===== src/rtl/serial_subtractor5_pkg.sv =====
// Shared types and helpers for the bit-serial subtractor.
// Optional signed-overflow output is enabled by defining SERIAL_SUB_OVF_EN.
package serial_sub_pkg;

    typedef enum logic [1:0] {
        IDLE  = 2'd0,
        SHIFT = 2'd1,
        DONE  = 2'd2
    } state_t;

    // Bits needed to count 0..v-1 (v >= 2).
    function automatic int clog2(input int unsigned v);
        int r;
        r = 0;
        for (int unsigned i = 0; i < 31; i++) begin
            if ((32'd1 << i) < v) r = int'(i) + 1;
        end
        return r;
    endfunction

endpackage


===== src/rtl/serial_subtractor5_if.sv =====
// Start/done handshake and operand/result bus of the serial subtractor.
// The ovf signal exists only when SERIAL_SUB_OVF_EN is defined.
interface serial_subtractor5_if #(parameter int WIDTH = 5);

    logic             start;
    logic [WIDTH-1:0] A;
    logic [WIDTH-1:0] B;
    logic             Bin;
    logic [WIDTH-1:0] Diff;
    logic             Bout;
    logic             busy;
    logic             done;
`ifdef SERIAL_SUB_OVF_EN
    logic             ovf;

    modport master (output start, A, B, Bin, input Diff, Bout, busy, done, ovf);
    modport slave  (input start, A, B, Bin, output Diff, Bout, busy, done, ovf);
`else
    modport master (output start, A, B, Bin, input Diff, Bout, busy, done);
    modport slave  (input start, A, B, Bin, output Diff, Bout, busy, done);
`endif

endinterface


===== src/rtl/serial_subtractor5_slice.sv =====
// One-bit subtract slice: a + ~b + cin, giving difference bit and carry.
module sub_bit_slice (
    input  logic a,
    input  logic b,
    input  logic cin,
    output logic d,
    output logic cout
);

    logic nb;

    assign nb   = ~b;
    assign d    = a ^ nb ^ cin;
    assign cout = (a & nb) | (a & cin) | (nb & cin);

endmodule


===== src/rtl/serial_subtractor5.sv =====
// Bit-serial WIDTH-bit subtractor (Diff = A - B - Bin) with start/done handshake.
// Defining SERIAL_SUB_OVF_EN adds the registered signed-overflow flag ovf.
module serial_subtractor5
    import serial_sub_pkg::*;
#(
    parameter int WIDTH = 5
) (
    input  logic                clk,
    input  logic                rst,
    serial_subtractor5_if.slave bus
);

    localparam int CW = clog2(WIDTH);

    state_t           state, state_nxt;
    logic [CW-1:0]    count;
    logic [WIDTH-1:0] sha, shb;
    logic [WIDTH-2:0] res;
    logic             c;
    logic             s, cout;
    logic             last;
    logic [WIDTH-1:0] diff_q;
    logic             bout_q;
`ifdef SERIAL_SUB_OVF_EN
    logic             ovf_q;
`endif

    sub_bit_slice u_slice (
        .a    (sha[0]),
        .b    (shb[0]),
        .cin  (c),
        .d    (s),
        .cout (cout)
    );

    assign last = (count == CW'(WIDTH - 1));

    always_ff @(posedge clk or posedge rst) begin
        if (rst) state <= IDLE;
        else     state <= state_nxt;
    end

    always_comb begin
        state_nxt = state;
        bus.busy  = 1'b0;
        bus.done  = 1'b0;
        case (state)
            IDLE:    if (bus.start) state_nxt = SHIFT;
            SHIFT: begin
                bus.busy = 1'b1;
                if (last) state_nxt = DONE;
            end
            DONE: begin
                bus.busy  = 1'b1;
                bus.done  = 1'b1;
                state_nxt = IDLE;
            end
            default: state_nxt = IDLE;
        endcase
    end

    // res holds only the upper WIDTH-1 result bits; the final slice output is
    // merged in directly when Diff is loaded.
    always_ff @(posedge clk or posedge rst) begin
        if (rst) begin
            sha    <= '0;
            shb    <= '0;
            res    <= '0;
            c      <= 1'b0;
            count  <= '0;
            diff_q <= '0;
            bout_q <= 1'b0;
`ifdef SERIAL_SUB_OVF_EN
            ovf_q  <= 1'b0;
`endif
        end else begin
            case (state)
                IDLE: begin
                    if (bus.start) begin
                        sha   <= bus.A;
                        shb   <= bus.B;
                        c     <= ~bus.Bin;
                        count <= '0;
                    end
                end
                SHIFT: begin
                    c     <= cout;
                    sha   <= sha >> 1;
                    shb   <= shb >> 1;
                    res   <= (res >> 1) | ((WIDTH-1)'(s) << (WIDTH - 2));
                    count <= count + 1'b1;
                    if (last) begin
                        diff_q <= {s, res};
                        bout_q <= ~cout;
`ifdef SERIAL_SUB_OVF_EN
                        ovf_q  <= c ^ cout;
`endif
                    end
                end
                default: ;
            endcase
        end
    end

    assign bus.Diff = diff_q;
    assign bus.Bout = bout_q;
`ifdef SERIAL_SUB_OVF_EN
    assign bus.ovf  = ovf_q;
`endif

endmodule


===== src/flat_wrapper.sv =====
// flat-port wrapper written by rule: the top's interface ports become plain ports
module serial_subtractor5_flat import serial_sub_pkg::*;
#(
    parameter int WIDTH = 5
)
  (clk, rst, bus_start, bus_A, bus_B, bus_Bin, bus_Diff, bus_Bout, bus_busy, bus_done);
  serial_subtractor5_if #(.WIDTH(WIDTH)) bus_i ();
  input  logic clk;
  input  logic rst;
  input wire logic [$bits(bus_i.start)-1:0] bus_start;
  input wire logic [$bits(bus_i.A)-1:0] bus_A;
  input wire logic [$bits(bus_i.B)-1:0] bus_B;
  input wire logic [$bits(bus_i.Bin)-1:0] bus_Bin;
  output wire logic [$bits(bus_i.Diff)-1:0] bus_Diff;
  output wire logic [$bits(bus_i.Bout)-1:0] bus_Bout;
  output wire logic [$bits(bus_i.busy)-1:0] bus_busy;
  output wire logic [$bits(bus_i.done)-1:0] bus_done;
  assign bus_i.start = bus_start;
  assign bus_i.A = bus_A;
  assign bus_i.B = bus_B;
  assign bus_i.Bin = bus_Bin;
  assign bus_Diff = bus_i.Diff;
  assign bus_Bout = bus_i.Bout;
  assign bus_busy = bus_i.busy;
  assign bus_done = bus_i.done;
  serial_subtractor5 #(.WIDTH(WIDTH)) u_core (.clk(clk), .rst(rst), .bus(bus_i));
endmodule

===== config.mk =====
export PLATFORM = asap7
export DESIGN_NAME = serial_subtractor5_flat
export DESIGN_NICKNAME = d
export VERILOG_FILES = /design/src/rtl/serial_subtractor5_pkg.sv /design/src/rtl/serial_subtractor5_if.sv /design/src/rtl/serial_subtractor5_slice.sv /design/src/rtl/serial_subtractor5.sv /design/src/flat_wrapper.sv
export SDC_FILE = /design/constraint.sdc
export NUM_CORES = 1
export LEC_CHECK = 0
export ABC_AREA = 1
export BUFFER_PORTS_ARGS = -buffer_cell BUFx2_ASAP7_75t_R
export CAP_MARGIN = 20
export CORE_MARGIN = 1
export CORE_UTILIZATION = 41
export CORNER = TC
export CTS_CLUSTER_SIZE = 8
export DETAILED_ROUTE_END_ITERATION = 12
export HOLD_SLACK_MARGIN = 10.0
export PLACE_DENSITY_LB_ADDON = 0.05
export SLEW_MARGIN = 20
export SYNTH_ARGS = -nofsm -noshare
export SYNTH_HDL_FRONTEND = slang
export SYNTH_SLANG_ARGS = --single-unit

===== constraint.sdc =====
# times in ps, capacitances in fF
create_clock -name clk -period 320 [get_ports clk]
set_clock_uncertainty 20 [all_clocks]
set_input_delay 48 -clock clk [delete_from_list [all_inputs] [get_ports clk]]
set_output_delay 48 -clock clk [all_outputs]
set_load 5 [all_outputs]

==> reports/metrics.yaml, run 1 <==
setup_path:
  worstPathRequired_ps: 252
  worst_setup_path_end_kind: "output pin"
  crit_chain: "INVx2, NOR2x1, OR2x2, BUFx2"
  critPathTopFamily: "flip-flops"
  cp-start-kind: "flip-flop"
  arrival_ps: 241
  crit_fanout: 4
  crit_type: "flip-flop to output pin"
  crit_path_max_incr_delay_ps: 90
  slowest_stage: "DFFASRHQNx1"
  crit_buf_inv: 2
die:
  num_io_pins: 22
  row_count: 26
  die_w_um: 9.34
  die_h_um: 9.34
  start_util_pct: 43.1
  die-area_um2: 87.1
  core_um2: 51.2
clocking:
  cts_setup_buffers: 0
  clock_sinks: 26
  h-tree-depth: 1
  postCtsHoldBufs: 22
  cts_tree: "done"
  root_buffer: "BUFx2"
  clkTransAtPathRegs_ps: 49
  clkLatencyLatePin_ps: 53
  cts_buffers: 3
  clock_path_buffers: 2
  cts_resized: 0
cells_and_area:
  syn2layout_area_growth_pct: 25.6
  fin_area_um2: 27.7
  nets: 238
  n_antenna_cell: 0
  num-fill-cells: 302
  drive_gt1_share_pct: 34.2
global_route:
  busiest_layer: "M3"
  m4_usage_pct: 1.55
  grt_pass1_wl_um: 651
  track_usage_pct: 5.71
  grt_pass1_vias: 1486
  gr-total-overflow: 0
  grt_start_max_net_pins: 25
  m3_usage_pct: 12.5
  m2_usage_pct: 11.7
timing:
  max_freq_mhz: 3240
  final-setup-viol-count: 0
  slew_viol_final: 0
  tns_ps: 0
  finalHoldViolCount: 0
  slew-limit-headroom_pct: 57.0
  rsz0062_at_grt: "no"
  worst_slew_pin_slew_ps: 138
  timing.final.crit_share_pct: 96.5
  period_minus_slack_ps: 309
drt:
  num_vias: 1431
  ant_nets: 0
  drt_iter0_drc: 24
  first_pass_iters: 4
  drt_wl_total_um: 365
  wl_per_cell_um: 1.33
  vias_per_cell: 5.22
  drc: 0
logic_synthesis:
  ys_seq_area_share_pct: 44.7
  syn-mean-instance-area_um2: 0.146
  ys_types: 23
  synth_warnings: 1
  synth_cells: 151
  synth.ff_latch_count: 26
  syn_area_um2: 22.1
placement:
  gp_congestion: 0.508
  port_buffers: 21
  dpl_cell_area_um2: 25.7
  post-dp-hpwl_um: 264
status:
  status: "finished, final reports clean"
power:
  p_per_area_mw_per_mm2: 20000
  p_leak_nw: 17.1
  ir_drop_v: 0.00357
min_path:
  hp-class: "primary input to flip-flop"
flow_run:
  maxCapViolCount: 0
-- worst reg2reg max path: stages (launching register included) --
cell	delay [ps]
DFFASRHQNx1	88
INVx2	24
NAND2x2	66
NOR2x1	36
OAI21x1	19
-- state kept, by name (all words and copies together) (netlist names) --
register and count:
u_core.bus.Diff 5, u_core.sha 5, u_core.shb 5, u_core.res 4
u_core.count 3, u_core.state 2, u_core.bus.Bout 1, u_core.c 1
-- power breakdown --
group	switching, mW	internal [mW]	total [mW]
Combinational	0.212	0.112	0.324
Clock	0.0309	0.0112	0.0420
Sequential	0.0334	0.155	0.188
-- placed cells by master (no fill, tap or decap) --
master and count:
FAx1 1, INVx2 7, NOR2x1 17, NAND2x1 12, OR3x1 1, OA21x2 2, DFFASRHQNx1 26, OAI22x1 1
AO21x1 4, OAI21x1 27, NAND2x2 10, BUFx2 47, INVx1 23, NAND3x1 7, TIEHIx1 26, BUFx3 3
INVx4 2, OR2x2 1, AOI21x1 1, XOR2x2 1, NOR2x2 1, INVx3 2
-- logic make-up after synthesis --
kind of cell	count (synthesis)	share of synthesized area (%)
fa+ha+maj	1	0.925
xor+xnor	1	0.727
simple gates	49	24.7
other cells	1	0.198
compound gates	35	18.0
flops	26	44.7
buf+inv	38	10.8
-- cell type report --
| class | instances | area, um2 | area share [%] |
|---|---|---|---|
| Timing Repair Buffer | 47 | 3.47 | 12.5 |
| Inverter | 33 | 1.66 | 6.00 |
| Tap cell | 52 | 1.52 | 5.47 |
| Clock inverter | 1 | 0.0729 | 0.263 |
| Clock buffer | 3 | 0.219 | 0.789 |
| Tie cell | 26 | 1.14 | 4.11 |
| Sequential cell | 26 | 9.86 | 35.6 |
| Multi-Input combinational cell | 86 | 9.77 | 35.3 |
-- final timing paths --
| check | startpoint | endpoint | slack, ps | cells after the start |
|---|---|---|---|---|
| worst max-delay path | u_core.state[0] | bus_busy | 11 | 4 |
| max in group asynchronous | rst | u_core.count[1] | 165 | 5 |
| min in group asynchronous | rst | u_core.bus.Bout | 27 | 4 |
| worst min register to register | u_core.bus.Diff[1] | u_core.bus.Diff[1] | 43 | 3 |
| worst min-delay path | bus_Bin | u_core.c | 14 | 5 |
| worst max register to register | u_core.state[0] | u_core.c | 51 | 4 |
-- Yosys cell counts --
library cell | instances | share of area, %
AO21x1 | 4 | 1.6
AOI21x1 | 1 | 0.53
BUFx12f | 1 | 1.2
BUFx3 | 2 | 0.79
BUFx6f | 2 | 1.3
DFFASRHQNx1 | 26 | 45
FAx1 | 1 | 0.93
INVx1 | 23 | 4.6
INVx2 | 7 | 1.9
INVx3 | 1 | 0.33
INVx4 | 2 | 0.79
NAND2x1 | 12 | 4.8
NAND2x2 | 10 | 6.6
NAND3x1 | 7 | 5.1
NOR2x1 | 17 | 6.7
NOR2x2 | 1 | 0.66
OA21x2 | 2 | 0.93
OAI21x1 | 27 | 14
OAI22x1 | 1 | 0.66
OR2x2 | 1 | 0.40
OR3x1 | 1 | 0.40
TIEHIx1 | 1 | 0.20
XOR2x2 | 1 | 0.73
-- routing by layer --
layer / vias up / share of wire (%) / routed length, um
M4: 14 / 4.7 / 17
M5: 0 / 3.8 / 14
M2: 799 / 39 / 143
M7: - / 0 / 0
M1: 571 / - / -
M3: 47 / 52 / 188
M6: 0 / 0 / 0
-- metrics by stage --
stage                     cells  hold WS, ps  util (%)  worst slack, ps  power [mW]
after floorplan             176         32.3         -             60.2       0.489
after global placement      247         46.5      50.3             58.1       0.511
after detailed placement    247         46.4      50.3             54.5       0.515
after CTS                   273         10.3      54.0             8.43       0.559
after global routing        274         13.2      54.1            0.646       0.580
final                       274         13.6      54.1             11.1       0.554
Power figures use the tool's default switching activity.
==> run 2, diff against run 1 <==
ABC_AREA = unset   (was 1)
SLEW_MARGIN = 10   (was 20)
==> run 2 against run 1 <==
Clock-buffer cell count up 1. Final cell count down 18%. Via count down 14%. Worst hold slack worse by 2.5 ps. Synthesized area down 17%. Largest cell class unchanged.
==> reports/metrics.yaml, run 2 <==
clocking:
  postCtsHoldBufs: 11  # -50%
  h-tree-depth: 1  # unchanged
  cts_resized: 0  # unchanged
  clock_path_buffers: 2  # unchanged
  root_buffer: "BUFx2"
  cts_setup_buffers: 0  # unchanged
  clock_sinks: 26  # unchanged
  clkTransAtPathRegs_ps: 43  # -6 ps
  cts_buffers: 3  # unchanged
  cts_tree: "done"
  clkLatencyLatePin_ps: 50  # -3 ps
setup_path:
  slowest_stage: "DFFASRHQNx1"
  rr_startpoint: "u_core.state[0]"
  crit_type: "flip-flop to output pin"
  startpoint: "u_core.state[1]"
  crit_path_max_incr_delay_ps: 69  # -22 ps
  crit_fanout: 20  # +16
  crit_chain: "BUFx3, XOR2x2, BUFx2"
  worstPathRequired_ps: 252  # about the same
  cp-start-kind: "flip-flop"
  arrival_ps: 228  # -13 ps
  worst_setup_path_end_kind: "output pin"
drt:
  num_vias: 1236  # -14%
  wl_per_cell_um: 1.34  # +0.54%
  first_pass_iters: 3  # -1
  drt_wl_total_um: 300  # -18%
  ant_nets: 0  # unchanged
  drc: 0  # unchanged
  vias_per_cell: 5.52  # +5.7%
  drt_iter0_drc: 42  # +75%
timing:
  period_minus_slack_ps: 296  # -13.0 ps
  final-setup-viol-count: 0  # unchanged
  slew_viol_final: 0  # unchanged
  tns_ps: 0  # unchanged
  timing.final.crit_share_pct: 92.5  # -4.1 points
  max_freq_mhz: 3380  # +4.4%
  slew-limit-headroom_pct: 64.0  # +7.1 points
  worst_slew_pin_slew_ps: 115  # -22.6 ps
  rsz0062_at_grt: "no"
  finalHoldViolCount: 0  # unchanged
global_route:
  busiest_layer: "M2"
  m3_usage_pct: 9.97  # -2.5 points
  grt_pass1_vias: 1189  # -20%
  grt_start_max_net_pins: 21  # -16%
  gr-total-overflow: 0  # unchanged
  track_usage_pct: 5.22  # -0.49 points
  m4_usage_pct: 1.35  # -0.20 points
  grt_pass1_wl_um: 518  # -20%
  m2_usage_pct: 12.0  # +0.27 points
logic_synthesis:
  yosys-top-cells-area: "DFFASRHQNx1 (54%), AO22x1 (11%), INVx1 (5.3%)"
  synth.ff_latch_count: 26  # unchanged
  synth_top_area_share_pct: 54.0  # +9.3 points
  syn_area_um2: 18.3  # -17%
  syn-mean-instance-area_um2: 0.157  # +7.7%
  synth_warnings: 1  # unchanged
  synth_cells: 116  # -23%
  synthFlopType: "DFFASRHQNx1"
  synth_top_cell_by_area: "DFFASRHQNx1"
  ys_seq_area_share_pct: 54.0  # +9.3 points
  async_flop_share_pct: 100  # unchanged
  synthTopCellsByCount: "DFFASRHQNx1 (26), INVx1 (22), AO22x1 (15)"
  ys_types: 25  # +8.7%
  synth.most_common_cell: "DFFASRHQNx1"
cells_and_area:
  n_antenna_cell: 0  # unchanged
  final_cell_mix: "BUFx2 (37), DFFASRHQNx1 (26), TIEHIx1 (26), INVx1 (22), AO22x1 (15)"
  drive_gt1_share_pct: 36.4  # +2.1 points
  nets: 192  # -19%
  syn2layout_area_growth_pct: 27.3
  final_core_util_pct: 54.0  # -0.13 points
  layout_commonest_cell: "BUFx2"
power:
  p_per_area_mw_per_mm2: 18700  # -6.6%
  clockPowerShare_pct: 11.0  # +3.4 points
  ir_drop_v: 0.00297  # -17%
  comb_power_share_pct: 48.6  # -9.9 points
  p_seq_share_pct: 40.4  # +6.4 points
  p_sw_share_pct: 38.3  # -11 points
  p_leak_nw: 14.0  # -18%
  p_switching_uw: 167  # -40%
  p_int_uw: 268  # -3.8%
die:
  num_io_pins: 22  # unchanged
  start_util_pct: 42.4  # -0.69 points
  die_h_um: 8.67  # -7.1%
  die_w_um: 8.67  # -7.1%
  row_count: 24  # -7.7%
  core_um2: 43.0  # -16%
  die-area_um2: 75.2  # -14%
min_path:
  min-delay-start: "bus_A[4]"
  hp-class: "primary input to flip-flop"
placement:
  gp_congestion: 0.484  # -4.6%
  port_buffers: 21  # unchanged
  post-dp-hpwl_um: 225  # -15%
status:
  status: "finished, final reports clean"
flow_run:
  maxCapViolCount: 0  # unchanged
## run 2: cell types whose count changed in the layout (fill, tap and decap cells not counted), moves of 6 or more
| cell | before | now |
|---|---|---|
| AO22x1 | 0 | 15 |
| BUFx2 | 47 | 37 |
| INVx2 | 7 | 1 |
| NAND2x2 | 10 | 0 |
| NAND3x1 | 7 | 0 |
| NOR2x1 | 17 | 1 |
| OA21x2 | 2 | 9 |
| OAI21x1 | 27 | 1 |
## run 2: per-layer routing
metal,share of wire [%],wire length (um),vias to the layer above
M5,5.0,15,0
M3,48,144,53
M2,41,122,689
M6,0,0,0
M4,5.7,17,15
M7,0,0,-
M1,-,-,479
## run 2: logic make-up (layout without fill, tap and decap cells)
family	Yosys count	in the layout	synth area share, %
AOI/OAI and AO/OA	37	37	24.0
xor gates and xnor gates	1	1	0.879
adders and majority gates	1	1	1.12
buffers and inverters	31	66	9.98
DFF	26	26	54.0
other	1	26	0.240
and+or+nand+nor	19	19	9.82
## run 2: worst max-delay path, delay by kind of cell (launching register included)
family | cells | cell delay [ps]
xor+xnor | 1 | 41
flops | 1 | 69
buf+inv | 2 | 66
## run 2: path summary, 6_finish.rpt
| kind | endpoint | depth (start not counted) | slack, ps |
|---|---|---|---|
| min reg2reg | u_core.res[0] | 1 | 37 |
| min in group asynchronous | u_core.shb[2] | 3 | 13 |
| max reg2reg | u_core.count[1] | 4 | 70 |
| min | u_core.sha[4] | 3 | 11 |
| max in group asynchronous | u_core.sha[0] | 4 | 186 |
| max | bus_busy | 3 | 24 |
## run 2: final cells by class
type / count / area [um2]
fill: 249 / 19.8
sequential: 26 / 9.86
multi-input combinational: 58 / 6.53
timing repair buffer: 37 / 2.74
tap: 48 / 1.40
inverter: 25 / 1.18
tie: 26 / 1.14
clock buffer: 4 / 0.394
## run 2: through the flow
step / instances / hold WS, ps / instance area (um2) / power (mW) / setup WS [ps]
floorplan: 141 / 38.4 / 19.3 / 0.361 / 78.0
global placement: 207 / 40.4 / 21.9 / 0.387 / 81.8
detailed placement: 207 / 40.3 / 21.9 / 0.389 / 77.0
CTS: 222 / 10.3 / 23.1 / 0.437 / 22.2
global route: 224 / 10.9 / 23.2 / 0.452 / 14.2
finish: 224 / 11.2 / 23.2 / 0.434 / 24.2
## run 2: power by group through the flow
stage | Combinational [mW] | Clock (mW) | Sequential (mW)
4_1_cts | 0.212 | 0.0492 | 0.176
3_5_place_dp | 0.209 | 0 | 0.180
5_1_grt | 0.223 | 0.0511 | 0.178
6_report | 0.211 | 0.0477 | 0.175
2_1_floorplan | 0.184 | 0 | 0.176
3_3_place_gp | 0.208 | 0 | 0.179
==> run 3, diff against run 2 <==
CELL_PAD_IN_SITES_DETAIL_PLACEMENT = 1   (was unset)
CELL_PAD_IN_SITES_GLOBAL_PLACEMENT = 1   (was unset)
==> run 3 against run 2 <==
Final cell count up 0.45%. First-iteration DRC count down 62%. Critical path depth unchanged. Cell area up 0.31%. Global-route usage up 0.59 points. Non-clock buffer count up 1. Sequential cell count unchanged. Maximum frequency about the same. Via count down 1.2%. Sequential share of layout area down 0.13 points. Highest routed layer unchanged.
==> reports/metrics.yaml, run 3 (synthesis gave the netlist of run 2 again) <==
timing:
  finalHoldViolCount: 0  # unchanged
  max_freq_mhz: 3380  # about the same
  tns_ps: 0  # unchanged
  slew-limit-headroom_pct: 69.2  # +5.1 points
  period_minus_slack_ps: 296  # -0.0375 ps
  worst_slew_pin_slew_ps: 98.7  # -16.4 ps
  final-setup-viol-count: 0  # unchanged
  rsz0062_at_grt: "no"
  slew_viol_final: 0  # unchanged
  timing.final.crit_share_pct: 92.4  # about the same
die:
  die_h_um: 8.67  # unchanged
  start_util_pct: 42.4  # unchanged
  core_um2: 43.0  # unchanged
  die-area_um2: 75.2  # unchanged
  die_w_um: 8.67  # unchanged
  row_count: 24  # unchanged
  num_io_pins: 22  # unchanged
drt:
  wl_per_cell_um: 1.48  # +11%
  ant_nets: 0  # unchanged
  drc: 0  # unchanged
  drt_iter0_drc: 16  # -62%
  drt_wl_total_um: 334  # +11%
  num_vias: 1221  # -1.2%
  first_pass_iters: 2  # -1
  vias_per_cell: 5.43  # -1.7%
setup_path:
  r2r-end: "u_core.count[1]"
  arrival_ps: 228  # about the same
  rr_startpoint: "u_core.state[0]"
  reg2reg_depth: 4  # unchanged
  crit_type: "flip-flop to output pin"
  worstPathRequired_ps: 252  # about the same
  crit_fanout: 20  # unchanged
  cp-start-kind: "flip-flop"
  worst_setup_path_end_kind: "output pin"
  r2r_setup_slack_ps: 54  # -15 ps
placement:
  dpl_cell_area_um2: 21.9  # unchanged
  port_buffers: 21  # unchanged
  post-dp-hpwl_um: 241  # +7.4%
  place_inst: 207  # unchanged
  gp_congestion: 0.496  # +2.5%
clocking:
  clkTransAtPathRegs_ps: 44  # about the same
  clock_sinks: 26  # unchanged
  root_buffer: "BUFx2"
  cts_tree: "done"
  clkLatencyLatePin_ps: 51  # about the same
  clock_path_buffers: 2  # unchanged
  h-tree-depth: 1  # unchanged
  cts_buffers: 3  # unchanged
  cts_resized: 0  # unchanged
cells_and_area:
  n_antenna_cell: 0  # unchanged
  syn2layout_area_growth_pct: 27.7
  layout_commonest_cell: "BUFx2"
  nets: 193  # +0.52%
  stdcell_count: 225  # +0.45%
  final_cell_mix: "BUFx2 (38), DFFASRHQNx1 (26), TIEHIx1 (26), INVx1 (22), AO22x1 (15)"
  fin_area_um2: 23.3  # +0.31%
  drive_gt1_share_pct: 36.7  # +0.36 points
flow_run:
  maxCapViolCount: 0  # unchanged
global_route:
  grt_pass1_wl_um: 555  # +7.1%
  grt_pass1_vias: 1255  # +5.6%
  grt_start_max_net_pins: 27  # +29%
  gr-total-overflow: 0  # unchanged
  track_usage_pct: 5.81  # +0.59 points
power:
  p_per_area_mw_per_mm2: 18700  # +0.24%
  ir_drop_v: 0.00358  # +21%
  p_leak_nw: 14.0  # +0.48%
status:
  status: "finished, final reports clean"
min_path:
  hp-class: "primary input to asynchronous set/reset pin"
run 3: cell types whose count changed in the layout (fill, tap and decap cells not counted), sizes merged:
cell	delta
BUF	+1
run 3: timing repair:
action | CTS | global route
setup buffers | 0 | 0
setup endpoints to repair | 0 | 0
endpoints found under the hold margin | 36 | 1
hold buffers | 13 | 1
run 3: power by group:
group / switching (mW) / internal, mW / total [mW]
clock: 0.0282 / 0.0202 / 0.0484
sequential: 0.0267 / 0.149 / 0.176
combinational: 0.114 / 0.0987 / 0.213
run 3: critical path: stages, from the launching register on:
cell,delay [ps]
DFFASRHQNx1,69
BUFx3,39
XOR2x2,40
BUFx2,27
run 3: area by class of cell:
cell class / instances / area [um2]
Tap cell: 48 / 1.40
Timing Repair Buffer: 38 / 2.81
Multi-Input combinational cell: 58 / 6.53
Fill cell: 313 / 19.7
Sequential cell: 26 / 9.86
Tie cell: 26 / 1.14
Clock buffer: 4 / 0.394
Inverter: 25 / 1.18
run 3: per-layer routing:
metal	wire length [um]	vias up	track usage, %	share of wire, %
M7	0	-	0	0
M2	130	670	11.6	39
M4	15	20	1.62	4.5
M1	-	481	-	-
M6	0	0	0	0
M5	22	0	3.17	6.6
M3	166	50	12.0	50
run 3: how the worst max path moves through the flow:
stage | slack, ps | endpoint | start
detailed placement | 57 | u_core.count[1] | u_core.state[0]
global placement | 67 | u_core.sha[4] | u_core.state[0]
global route | 12 | bus_busy | u_core.state[1]
finish | 24 | bus_busy | u_core.state[1]
floorplan | 78 | bus_busy | u_core.state[1]
CTS | 22 | bus_busy | u_core.state[1]
run 3: through the flow:
stage	hold slack [ps]	setup slack, ps	util [%]	power (mW)
after floorplan	38.4	78.0	-	0.361
after global placement	40.2	66.6	50.9	0.387
after detailed placement	41.6	57.2	50.9	0.391
after CTS	10.6	22.3	54.0	0.440
after global routing	18.2	12.5	54.2	0.454
final	14.9	24.2	54.2	0.437
